[src/rtl/calculadora_serial.sv]
// Bit-serial calculator: add, subtract, AND, OR on two unsigned WIDTH-bit
// operands, one result bit per clock, with valid/ready handshakes on both
// the request and the result side.
module calculadora_serial #(
   parameter int WIDTH = 4
) (
   input  logic             clk,
   input  logic             rst_n,
   input  logic             in_valid,
   output logic             in_ready,
   input  logic [WIDTH-1:0] A,
   input  logic [WIDTH-1:0] B,
   input  logic [1:0]       op_sel,
   output logic             out_valid,
   input  logic             out_ready,
   output logic [WIDTH-1:0] C_out,
   output logic             carry
);

   localparam int CW = (WIDTH > 2) ? $clog2(WIDTH) : 1;

   localparam logic [1:0] IDLE = 2'd0;
   localparam logic [1:0] CALC = 2'd1;
   localparam logic [1:0] DONE = 2'd2;

   localparam logic [1:0] OP_ADD = 2'b00;
   localparam logic [1:0] OP_SUB = 2'b01;
   localparam logic [1:0] OP_AND = 2'b10;

   logic [1:0]       state;
   logic [WIDTH-1:0] a_sh;
   logic [WIDTH-1:0] b_sh;
   logic [1:0]       op_reg;
   logic [CW-1:0]    cnt;
   logic [WIDTH-1:0] res_sh;
   logic             scarry;

   logic             a_bit;
   logic             b_bit;
   logic             sum_bit;
   logic             cout;
   logic             res_bit;
   logic             last_bit;
   logic [WIDTH-1:0] res_next;

   // Result bit for the current LSB position; sub inverts B so that the
   // full adder, seeded with carry 1, computes A + ~B + 1.
   always_comb begin
      a_bit    = a_sh[0];
      b_bit    = (op_reg == OP_SUB) ? ~b_sh[0] : b_sh[0];
      sum_bit  = a_bit ^ b_bit ^ scarry;
      cout     = (a_bit & b_bit) | (a_bit & scarry) | (b_bit & scarry);
      res_bit  = sum_bit;
      if (op_reg == OP_AND) begin
         res_bit = a_sh[0] & b_sh[0];
      end else if (op_reg[1]) begin
         res_bit = a_sh[0] | b_sh[0];
      end
      last_bit = (cnt == CW'(WIDTH - 1));
      res_next = {res_bit, res_sh[WIDTH-1:1]};
   end

   // Handshake FSM with the serial datapath; C_out/carry only change when a
   // result completes, so they stay frozen through DONE and the next CALC.
   always_ff @(posedge clk or negedge rst_n) begin
      if (!rst_n) begin
         state  <= IDLE;
         a_sh   <= '0;
         b_sh   <= '0;
         op_reg <= '0;
         cnt    <= '0;
         res_sh <= '0;
         scarry <= 1'b0;
         C_out  <= '0;
         carry  <= 1'b0;
      end else begin
         case (state)
            IDLE: begin
               if (in_valid) begin
                  a_sh   <= A;
                  b_sh   <= B;
                  op_reg <= op_sel;
                  cnt    <= '0;
                  res_sh <= '0;
                  scarry <= (op_sel == OP_SUB);
                  state  <= CALC;
               end
            end
            CALC: begin
               a_sh   <= a_sh >> 1;
               b_sh   <= b_sh >> 1;
               res_sh <= res_next;
               cnt    <= cnt + CW'(1);
               if (!op_reg[1]) begin
                  scarry <= cout;
               end
               if (last_bit) begin
                  state <= DONE;
                  C_out <= res_next;
                  if (op_reg == OP_ADD) begin
                     carry <= cout;
                  end else if (op_reg == OP_SUB) begin
                     carry <= ~cout;
                  end else begin
                     carry <= 1'b0;
                  end
               end
            end
            DONE: begin
               if (out_ready) begin
                  state <= IDLE;
               end
            end
            default: begin
               state <= IDLE;
            end
         endcase
      end
   end

   assign in_ready  = (state == IDLE);
   assign out_valid = (state == DONE);

endmodule

[config.mk]
export PLATFORM = asap7
export DESIGN_NAME = calculadora_serial
export DESIGN_NICKNAME = d
export VERILOG_FILES = /design/src/rtl/calculadora_serial.sv
export SDC_FILE = /design/constraint.sdc
export NUM_CORES = 1
export LEC_CHECK = 0
export CAP_MARGIN = 10
export CELL_PAD_IN_SITES_DETAIL_PLACEMENT = 0
export CELL_PAD_IN_SITES_GLOBAL_PLACEMENT = 1
export CORE_MARGIN = 3
export CORE_UTILIZATION = 53
export CORNER = TC
export CTS_CLUSTER_DIAMETER = 5
export CTS_CLUSTER_SIZE = 8
export DETAILED_ROUTE_END_ITERATION = 7
export DONT_BUFFER_PORTS = 1
export GPL_TIMING_DRIVEN = 0
export PLACE_DENSITY = 0.88
export SYNTH_ARGS = -nofsm -noshare
export SYNTH_HDL_FRONTEND = slang
export SYNTH_SLANG_ARGS = --single-unit
[constraint.sdc]
# times in ps, capacitances in fF
create_clock -name clk -period 630 [get_ports clk]
set_input_delay 63 -clock clk [delete_from_list [all_inputs] [get_ports clk]]
set_output_delay 63 -clock clk [all_outputs]
set_load 0.5 [all_outputs]
Yosys cells after proc, flatten, opt, wreduce, memory -nomap -nowiden
Cells that the tools add are included.

word-level totals
  output and inout bits = 7
  register bits after elaboration = 24
  word-level logic and storage cells = 59
  input port bits = 14

operators by class
  $add $sub $neg = 1
  reduce and logical (&&, ||, !) cells = 8
  equal/unequal tests = 10
  muxes and demuxes = 20
  bitwise operators = 11

operators by type and width
  kind                 count
  $pmux 4 s2           3
  $mux 4               3
  $mux 2               4
  $mux 1               7
  $eq 2x1->1 const B   3
  $eq 2x2->1 const B   3
  $ne 2x2->1 const B   3
  $pmux 2 s3           1
  $reduce_and 2->1     3
  $reduce_and 3->1     2
  $and 1x1->1          4
  $logic_not 2->1      2
  $pmux 2 s2           1
  $or 1x1->1           3
  $add 2x1->2 const B  1
  $ne 2x1->1 const B   1
  $not 1->1            2
  $pmux 1 s2           1
  $reduce_bool 2->1    1
  $xor 1x1->1          2

Longest topological paths before layout
Gate-level depths: netlist (run 1).

  depth after elaboration = 8
  gate-level depth with buffers = 7
  mapped depth without buffers = 7

Least setup slack after synthesis (run 1)
OpenSTA, ideal clock, no wires.

  path type = reg-to-reg
  start = register op_reg[1]
  end = register carry
  library setup time = 18.8 ps
  cell stages (with the launch flop) = 8
  data arrival time = 243.6 ps
  slack = 367.6 ps
  path buffers = 0
  clock period less this slack = 262.4 ps
  path through = DFFASRHQNx1 -> INVx1 -> NOR2x1 -> XNOR2x2 -> FAx1 -> XNOR2x2 -> AO21x1 -> OA21x2

between the ends
  cells in the longest elaborated chain, start to end = 8

RTL lines
  element                   line     RTL
  start: declaration        33       logic [1:0] op_reg;
  start signal: assignment  82       op_reg <= op_sel;
  $eq 2x1->1                50, 102
  $mux 1                    50       b_bit = (op_reg == OP_SUB) ? ~b_sh[0] : b_sh[0];
  $and 1x1->1               52       cout = (a_bit & b_bit) | (a_bit & scarry) | (b_bit & scarry);
  $or 1x1->1 (2 in series)  52
  $not 1->1                 103      carry <= ~cout;
  $mux 1                    102      end else if (op_reg == OP_SUB) begin
  $mux 1 (*)                100      if (op_reg == OP_ADD) begin
  end signal: assignment    101      carry <= cout;
  end signal: assignment    103
  end: declaration          17       output logic carry

Mark *: on every way between the ends. The rest lies on a longest branch, timed or not.
A chain may end at the register's enable or synchronous reset.

Final worst setup path (run 1)
Ends and elaborated chain as after synthesis.

==> impl_metrics.tcl, run 1 <==
set metrics [dict create \
    irDropWorstVdd_uv 4682 \
    synth_top_area_share_pct 51.77 \
    critPathKind "reg2reg" \
    dp_hpwl_microns 246.3 \
    die-area_sq_um 135.4 \
    setup_viol 0 \
    p_sw_share_pct 35.87 \
    worst_pin_slew_ps 97.44 \
    n_antenna_cell 0 \
    worstPathArrival_ps 314 \
    yosysMostFrequentCell "INVx1" \
    cp-end-kind "flop" \
    switchingPower_mw 0.07585 \
    intPower_mw 0.1356 \
    ys_ff_latch 23 \
    top_regs "C_out x4, a_sh x4, b_sh x4" \
    r2r_start "op_reg[1]$_DFFE_PN0P_" \
    crit_path_cell_trace "INVx1 -> NOR2x1 -> XNOR2x2 -> FAx1 -> XNOR2x2 -> AO21x1 -> OA21x2" \
    slowest_stage "DFFASRHQNx1" \
    path_clk_slew_ps 39 \
    drive_gt1_share_pct 20.00 \
    io_buffers 0 \
    area_growth_pct 15.24 \
    io_pins 21 \
    core_area_sq_um 28.53 \
    viasPerCell 5.921 \
    grtUsageTotal_pct 2.845 \
    nets 156 \
    final_max_slew_viol_count 0 \
    num_rows 19 \
    numCtsBuffers 3 \
    synth_area_per_cell_sq_um 0.1490 \
    slew_headroom_pct 69.55 \
    p_leak_nw 11.02 \
    power_frac_comb_pct 48.9 \
    max_stage_delay_ps 83 \
    clkPwrFrac_pct 11.7 \
    fmax_mhz 3619 \
    ys_seq_area_share_pct 51.77 \
    synthCells 113 \
    hold_end "op_reg[1]$_DFFE_PN0P_" \
    totalWireLength_microns 316 \
    fin_setup_tns_ps 0 \
    synth.distinct_cells 25 \
    grt-ovfl-total 0 \
    htreeDepth 1 \
    netlist_top_cells_area "DFFASRHQNx1 52%, AO22x1 9.4%, INVx1 6.5%" \
    post-route-min-period_ps 276.3 \
    rsz0062_at_grt "false" \
    wl_per_cell_microns 1.775 \
    synth-async-reset-ratio_pct 100.0 \
    die_x_microns 11.64 \
    clock_latency_ps 49 \
    grt_max_degree 24 \
    wl_m4_microns 41 \
    finClkSkew_ps 4.275 \
    critical_path_required_ps 668 \
    dr_wl_m3_microns 134 \
    drt_iter0_drc 45 \
    vias 1054 \
    holdPathStages 1 \
    post-route-period-util_pct 43.85 \
    reg2reg_slack_ps 354 \
    yosysTopAreaCell "DFFASRHQNx1" \
    synth_ff_type "DFFASRHQNx1" \
    p_seq_share_pct 39.4 \
    power_mw 0.2115 \
    die_height_microns 11.64 \
    place_congestion 0.4855 \
    multi_input_area_sq_um 6.386 \
    holdCritPathClass "in2reg" \
    grt_pass1_vias 1046 \
    status "completed" \
    synthesis.area_sq_um 16.84 \
    critPathMaxFanout 5 \
    cts_setup_buffers 0 \
    cpMostUsedCell "XNOR2x2" \
    yosysWarnings 1 \
    report.final.hold_viol_count 0 \
    r2r-end "carry$_DFFE_PN0P_" \
    wl_m2_microns 116 \
    regArea_sq_um 8.719 \
    grt_pass1_wl_microns 498 \
    first_pass_iters 2 \
    drc_errors 0 \
    power.density_nw_per_um2 10900 \
    crit_path_start_kind "flop" \
    cts_buffer_depth 2 \
    drv_cap 0 \
    cts_tree "built" \
    nFillCells 152 \
    min-delay-start "op_sel[1]" \
    start_util_pct 59.02 \
    reg2regPathDepth 7 \
    clock_sink_count 23 \
    ant_nets 0 \
    yosys-top-cells-count "25 x INVx1, 23 x DFFASRHQNx1, 12 x AO22x1" \
    cts_root_buf "BUFx2" \
]
-- stage by stage --
stage	worst slack (ps)	instances	hold slack, ps	util [%]	area (sq um)
5_1_grt	346.6	178	8.205	68.01	19.41
2_1_floorplan	367.6	135	41.84	-	17.80
3_3_place_gp	360.2	173	42.63	66.27	18.91
6_report	353.7	178	10.41	68.01	19.41
4_1_cts	354.1	178	10.44	68.01	19.41
3_5_place_dp	358.3	173	42.67	66.27	18.91
-- worst max path at each step --
stage                                from                     to  slack [ps]  cells after the start
finish              op_reg[1]$_DFFE_PN0P_      carry$_DFFE_PN0P_         354                      7
global route        op_reg[1]$_DFFE_PN0P_      carry$_DFFE_PN0P_         347                      7
CTS                 op_reg[1]$_DFFE_PN0P_      carry$_DFFE_PN0P_         354                      7
detailed placement  op_reg[1]$_DFFE_PN0P_  res_sh[3]$_DFFE_PN0P_         358                      6
global placement    op_reg[1]$_DFFE_PN0P_      carry$_DFFE_PN0P_         360                      7
floorplan           op_reg[1]$_DFFE_PN0P_      carry$_DFFE_PN0P_         368                      7
-- area by class of cell --
type                            count  share of cell area, %
Sequential cell                    23                  44.93
Multi-Input combinational cell     58                  32.91
Tap cell                           38                  5.710
Inverter                           25                  5.635
Tie cell                           23                  5.184
Buffer                              6                  3.080
Clock buffer                        4                  2.179
Timing Repair Buffer                1                 0.3757
-- cell usage in the layout, fill, tap and decap left out, types with 4 or more instances in the layout --
cell type     n
INVx1        25
DFFASRHQNx1  23
TIEHIx1      23
AO22x1       12
AO21x1        8
BUFx2         7
OA21x2        6
NAND2x1       5
AO32x1        5
AND2x2        4
-- power by group through the flow --
| stage | registers, mW | clock network, mW | logic, mW |
|---|---|---|---|
| after global placement | 0.0845 | 0 | 0.101 |
| after floorplan | 0.0830 | 0 | 0.0934 |
| after CTS | 0.0834 | 0.0248 | 0.104 |
| after global routing | 0.0847 | 0.0262 | 0.109 |
| final | 0.0833 | 0.0247 | 0.103 |
| after detailed placement | 0.0848 | 0 | 0.103 |
-- logic make-up (layout without fill, tap and decap cells) --
family	Yosys count	count (layout)	synth area share [%]
and+or+nand+nor	18	18	9.697
DFF	23	23	51.77
buffers and inverters	31	36	10.04
other	1	23	0.2597
AOI/OAI and AO/OA	36	36	24.33
xor gates and xnor gates	2	2	1.905
adders and majority gates	2	2	1.991
-- timing repair --
item,4_1_cts,5_1_grt
hold endpoints to repair,23,0
gates resized for setup,0,0
hold buffers,1,0
-- worst max-delay path, delay by kind of cell (launching register included) --
kind | cells | cell delay, ps
DFF | 1 | 83
xor gates and xnor gates | 2 | 72
AOI/OAI and AO/OA | 2 | 39
adders and majority gates | 1 | 29
buffers and inverters | 1 | 27
and+or+nand+nor | 1 | 16
-- metal layers --
metal	GRT usage (%)	vias up	share of wire [%]
M1	-	400	-
M2	5.683	579	37
M3	4.909	62	42
M4	1.988	13	13
M5	1.533	0	7.6
M6	0	0	0
M7	0	-	0
Power figures use the tool's default switching activity.
==> run 2, diff against run 1 <==
ABC_AREA = 1   (was not set)
CORE_UTILIZATION = 50   (was 53)
PLACE_DENSITY = 0.84   (was 0.88)
clock period = 260 ps   (was 630 ps; I/O delays follow)
==> impl_metrics.tcl, run 2 <==
set metrics [dict create \
    status "completed" \
    p_leak_nw 13.96 \
    clock_sink_count 23 \
    hold_end "b_sh[3]$_DFFE_PN0P_" \
    grt-ovfl-total 0 \
    cp-end-kind "flop" \
    cts_resized 0 \
    yosys-top-cells-count "25 x NAND2x1, 23 x DFFASRHQNx1, 17 x INVx1" \
    layout_setup_ws_ps 12.41 \
    vias 1183 \
    totalWireLength_microns 344 \
    area_growth_pct 23.16 \
    power_mw 0.6123 \
    min-delay-start "B[3]" \
    crit_path_start_kind "flop" \
    io_buffers 0 \
    critPathMaxFanout 2 \
    worst_pin_slew_ps 86.92 \
    nFillCells 171 \
    fmax_mhz 4039 \
    core_area_sq_um 34.29 \
    place_congestion 0.5064 \
    clock_latency_ps 50 \
    setup_viol 0 \
    ys_ff_latch 23 \
    nets 192 \
    n_antenna_cell 0 \
    synth_top_area_share_pct 46.79 \
    die-area_sq_um 146.5 \
    holdCritPathClass "in2reg" \
    finClkSkew_ps 4.526 \
    top_regs "C_out x4, a_sh x4, b_sh x4" \
    synth_area_per_cell_sq_um 0.1467 \
    drt_iter0_drc 32 \
    final_common_cell "NAND2x1" \
    wl_per_cell_microns 1.578 \
    power.density_nw_per_um2 26680 \
    synthesis.area_sq_um 18.63 \
    reg2regPathDepth 7 \
    crit_start "op_reg[0]$_DFFE_PN0P_" \
    grt_max_degree 20 \
    first_pass_iters 2 \
    grtUsageTotal_pct 2.906 \
    grt_pass1_wl_microns 563 \
    drv_cap 0 \
    path_clk_slew_ps 41 \
    numPlacedInstances 191 \
    num_rows 21 \
    post-route-min-period_ps 247.6 \
    fin_cells 218 \
    viasPerCell 5.427 \
    drc_errors 0 \
    r2r-end "C_out[3]$_DFFE_PN0P_" \
    yosysWarnings 1 \
    cts_root_buf "BUFx2" \
    ys_seq_area_share_pct 46.79 \
    start_util_pct 54.34 \
    post-place-ws_ps -9.797 \
    cts_buffer_depth 2 \
    synth_ff_type "DFFASRHQNx1" \
    grt_pass1_vias 1153 \
    r2r_start "op_reg[0]$_DFFE_PN0P_" \
    ant_nets 0 \
    irDropWorstVdd_uv 6360 \
    yosysTopAreaCell "DFFASRHQNx1" \
    slew_headroom_pct 72.84 \
    report.final.hold_viol_count 0 \
    synthCells 127 \
    netlist_top_cells_area "DFFASRHQNx1 47%, NAND2x1 12%, OAI21x1 6.9%" \
    yosysMostFrequentCell "NAND2x1" \
    die_x_microns 12.10 \
    holdPathStages 3 \
    numCtsBuffers 3 \
    layout_common_cells "25 x NAND2x1, 24 x BUFx2, 23 x DFFASRHQNx1, 23 x TIEHIx1, 17 x INVx1" \
    drive_gt1_share_pct 27.27 \
    post-route-period-util_pct 95.23 \
    worstPathArrival_ps 279 \
    critPathKind "reg2reg" \
    wl_m4_microns 48 \
    wl_m2_microns 123 \
    io_pins 21 \
    synth-async-reset-ratio_pct 100.0 \
    htreeDepth 1 \
    dp_hpwl_microns 255.4 \
    cts_tree "built" \
    rsz0062_at_grt "false" \
    final_max_slew_viol_count 0 \
    worst_hold_slack_ps 4.134 \
    critical_path_required_ps 291 \
    reg2reg_slack_ps 12 \
    synth.distinct_cells 21 \
    die_height_microns 12.10 \
    dr_wl_m3_microns 157 \
]
==> run 2: final cells by class <==
type	count	area (sq um)	area share [%]
inverter	19	0.9040	3.939
buffer	4	0.5249	2.287
tap	42	1.225	5.337
clock buffer	4	0.4228	1.842
tie	23	1.006	4.384
timing repair buffer	23	1.706	7.433
sequential	23	8.719	37.99
multi-input combinational	80	8.442	36.79
==> run 2: worst max path at each step <==
stage | slack, ps | depth (start not counted) | end
floorplan | 2 | 7 | C_out[3]$_DFFE_PN0P_
global placement | -5 | 7 | C_out[3]$_DFFE_PN0P_
detailed placement | -10 | 7 | C_out[3]$_DFFE_PN0P_
CTS | 12 | 7 | C_out[3]$_DFFE_PN0P_
global route | 3 | 7 | C_out[3]$_DFFE_PN0P_
finish | 12 | 7 | C_out[3]$_DFFE_PN0P_
==> run 2: cell families after synthesis <==
logic type	count (synthesis)	synth area share (%)
buffers and inverters	23	7.668
and+or+nand+nor	44	22.14
other	1	0.2347
DFF	23	46.79
AOI/OAI and AO/OA	33	20.34
adders and majority gates	1	1.095
xor gates and xnor gates	2	1.721
==> run 2: worst max-delay path, stage by stage (launching register included) <==
cell         delay, ps
DFFASRHQNx1         68
INVx1               18
NAND2x1             12
XNOR2x2             31
FAx1                44
OR2x2               28
OAI21x1             15
OAI21x1             14
==> run 2: per-stage QoR <==
stage               utilization (%)  cell area, sq um  TNS, ps
global placement              60.71             20.82   -8.301
global route                  66.92             22.95        0
floorplan                         -             19.60        0
CTS                           66.50             22.80        0
detailed placement            60.71             20.82   -25.68
finish                        66.92             22.95        0
==> run 2: routing by layer <==
metal	part of all wire [%]	up-vias	GRT usage, %
M2	36	650	5.628
M6	0	0	0
M1	-	472	-
M4	14	10	2.335
M5	4.1	0	1.282
M3	46	51	5.149
M7	0	-	0
==> run 2: repair_timing <==
| item | CTS | global route |
|---|---|---|
| endpoints found under the setup margin | 4 | 0 |
| hold buffers | 19 | 2 |
| setup buffers | 2 | 0 |
| endpoints found under the hold margin | 35 | 2 |
==> run 2: report_power, final <==
group          leakage (nW)  switching, mW  internal [mW]  total, mW
clock                 0.512         0.0329         0.0281     0.0610
combinational          9.52          0.193          0.152      0.344
sequential             3.92         0.0382          0.169      0.207
==> run 3, diff against run 2 <==
BUFFER_PORTS_ARGS = -buffer_cell BUFx4_ASAP7_75t_R   (was not set)
CORE_UTILIZATION = 46   (was 50)
DONT_BUFFER_PORTS = not set   (was 1)
MAX_ROUTING_LAYER = M5   (was not set)
PLACE_DENSITY = 0.85   (was 0.84)
==> impl_metrics.tcl, run 3 (same netlist as run 2, synthesis figures left out) <==
set metrics [dict create \
    status "completed" \
    final_common_cell "NAND2x1" \
    worst_pin_slew_ps 105.2 \
    place_area_sq_um 22.92 \
    vias 1199 \
    p_seq_share_pct 33.0 \
    die_x_microns 12.36 \
    slowest_stage "DFFASRHQNx1" \
    cp-end-kind "flop" \
    critPathMaxFanout 2 \
    clock_sink_count 23 \
    drv_cap 0 \
    final_max_slew_viol_count 0 \
    power.density_nw_per_um2 26250 \
    numCtsBuffers 3 \
    worst_hold_slack_ps 13.34 \
    path_clk_slew_ps 40 \
    slew_headroom_pct 67.11 \
    final_cell_area_sq_um 23.95 \
    num_rows 22 \
    report.final.hold_viol_count 0 \
    drive_gt1_share_pct 29.28 \
    core_area_sq_um 37.53 \
    die-area_sq_um 152.9 \
    max_stage_delay_ps 69 \
    die_height_microns 12.36 \
    rsz0062_at_grt "false" \
    place_congestion 0.5097 \
    holdCritPathClass "in2reg" \
    critPathTopFamily "flip-flops" \
    layout_common_cells "25 x NAND2x1, 23 x DFFASRHQNx1, 23 x TIEHIx1, 20 x BUFx4, 17 x INVx1" \
    grt_pass1_wl_microns 584 \
    n_antenna_cell 0 \
    critical_path_required_ps 294 \
    cts_buffer_depth 2 \
    ant_nets 0 \
    drt_iter0_drc 22 \
    cts_root_buf "BUFx2" \
    drc_errors 0 \
    post-route-period-util_pct 94.08 \
    dp_hpwl_microns 269 \
    area_growth_pct 28.56 \
    fmax_mhz 4088 \
    fin_setup_tns_ps 0 \
    cpMostUsedCell "OAI21x1" \
    first_pass_iters 2 \
    finClkSkew_ps 4.922 \
    cts_resized 0 \
    grt_pass1_vias 1212 \
    switchingPower_mw 0.2642 \
    power_frac_comb_pct 57.5 \
    io_pins 21 \
    post-route-min-period_ps 244.6 \
    viasPerCell 5.329 \
    grt-ovfl-total 0 \
    nFillCells 203 \
    critPathKind "reg2reg" \
    p_leak_nw 15.49 \
    grt_max_degree 24 \
    crit_path_cell_trace "INVx1 -> NAND2x1 -> XNOR2x2 -> FAx1 -> OR2x2 -> OAI21x1 -> OAI21x1" \
    io_buffers 20 \
    p_sw_share_pct 42.01 \
    wl_per_cell_microns 1.516 \
    irDropWorstVdd_uv 6435 \
    start_util_pct 49.65 \
    worstPathArrival_ps 279 \
    cts_tree "built" \
    setup_viol 0 \
    grtUsageTotal_pct 3.845 \
    path_buf_inv 1 \
    crit_path_start_kind "flop" \
    nets 197 \
    clock_latency_ps 49 \
    clkPwrFrac_pct 9.5 \
    totalWireLength_microns 341 \
    intPower_mw 0.3647 \
    htreeDepth 1 \
    top_regs "C_out x4, a_sh x4, b_sh x4" \
]
==> run 3: layout make-up <==
class,count,area (sq um),area share [%]
Timing Repair Buffer,28,2.654,11.08
Tap cell,44,1.283,5.356
Inverter,19,0.9040,3.774
Tie cell,23,1.006,4.200
Sequential cell,23,8.719,36.40
Clock buffer,4,0.4228,1.765
Buffer,4,0.5249,2.191
Multi-Input combinational cell,80,8.442,35.24
==> run 3: what timing repair did <==
| action | in CTS | in global routing |
|---|---|---|
| hold buffers | 6 | 0 |
| setup buffers | 2 | 0 |
| hold endpoints to repair | 27 | 0 |
| setup endpoints to repair | 4 | 0 |
==> run 3: worst min-delay path, delay by kind of cell <==
| family | cells | cell delay (ps) |
|---|---|---|
| AO/OA/AOI/OAI | 2 | 27 |
| buffers and inverters | 1 | 22 |
| AND/OR/NAND/NOR | 1 | 10 |
==> run 3: power groups by stage <==
stage                     combinational [mW]  sequential (mW)  clock [mW]
after floorplan                        0.297            0.212           0
after global placement                 0.349            0.216           0
after detailed placement               0.352            0.218           0
after CTS                              0.367            0.208      0.0614
after global routing                   0.386            0.212      0.0644
final                                  0.362            0.207      0.0597
==> run 3: final timing paths <==
kind                                        from                    end  slack [ps]  cells after the start
max in group asynchronous                  rst_n    a_sh[2]$_DFFE_PN0P_         210                      3
max                        op_reg[0]$_DFFE_PN0P_   C_out[3]$_DFFE_PN0P_          15                      7
min reg2reg                res_sh[1]$_DFFE_PN0P_   C_out[0]$_DFFE_PN0P_          57                      1
max reg2reg                op_reg[0]$_DFFE_PN0P_   C_out[3]$_DFFE_PN0P_          15                      7
min in group asynchronous                  rst_n  op_reg[1]$_DFFE_PN0P_          20                      3
min                                         A[1]    a_sh[1]$_DFFE_PN0P_          13                      4
==> run 3: layer usage <==
metal / vias up / GRT usage [%] / routed length [microns] / share of wire [%]
M4: 14 / 1.543 / 33 / 9.7
M7: - / - / 0 / 0
M3: 43 / 5.651 / 164 / 48
M2: 660 / 5.941 / 123 / 36
M6: 0 / - / 0 / 0
M5: 0 / 1.330 / 21 / 6.2
M1: 482 / - / - / -
==> run 3: through the flow <==
step	setup WS [ps]	power, mW	std cells	util, %
detailed placement	-8.510	0.5701	213	61.07
finish	15.38	0.6289	225	63.83
floorplan	2.428	0.5094	149	-
CTS	13.57	0.6369	225	63.83
global placement	-5.836	0.5649	213	61.07
global route	2.372	0.6617	225	63.83
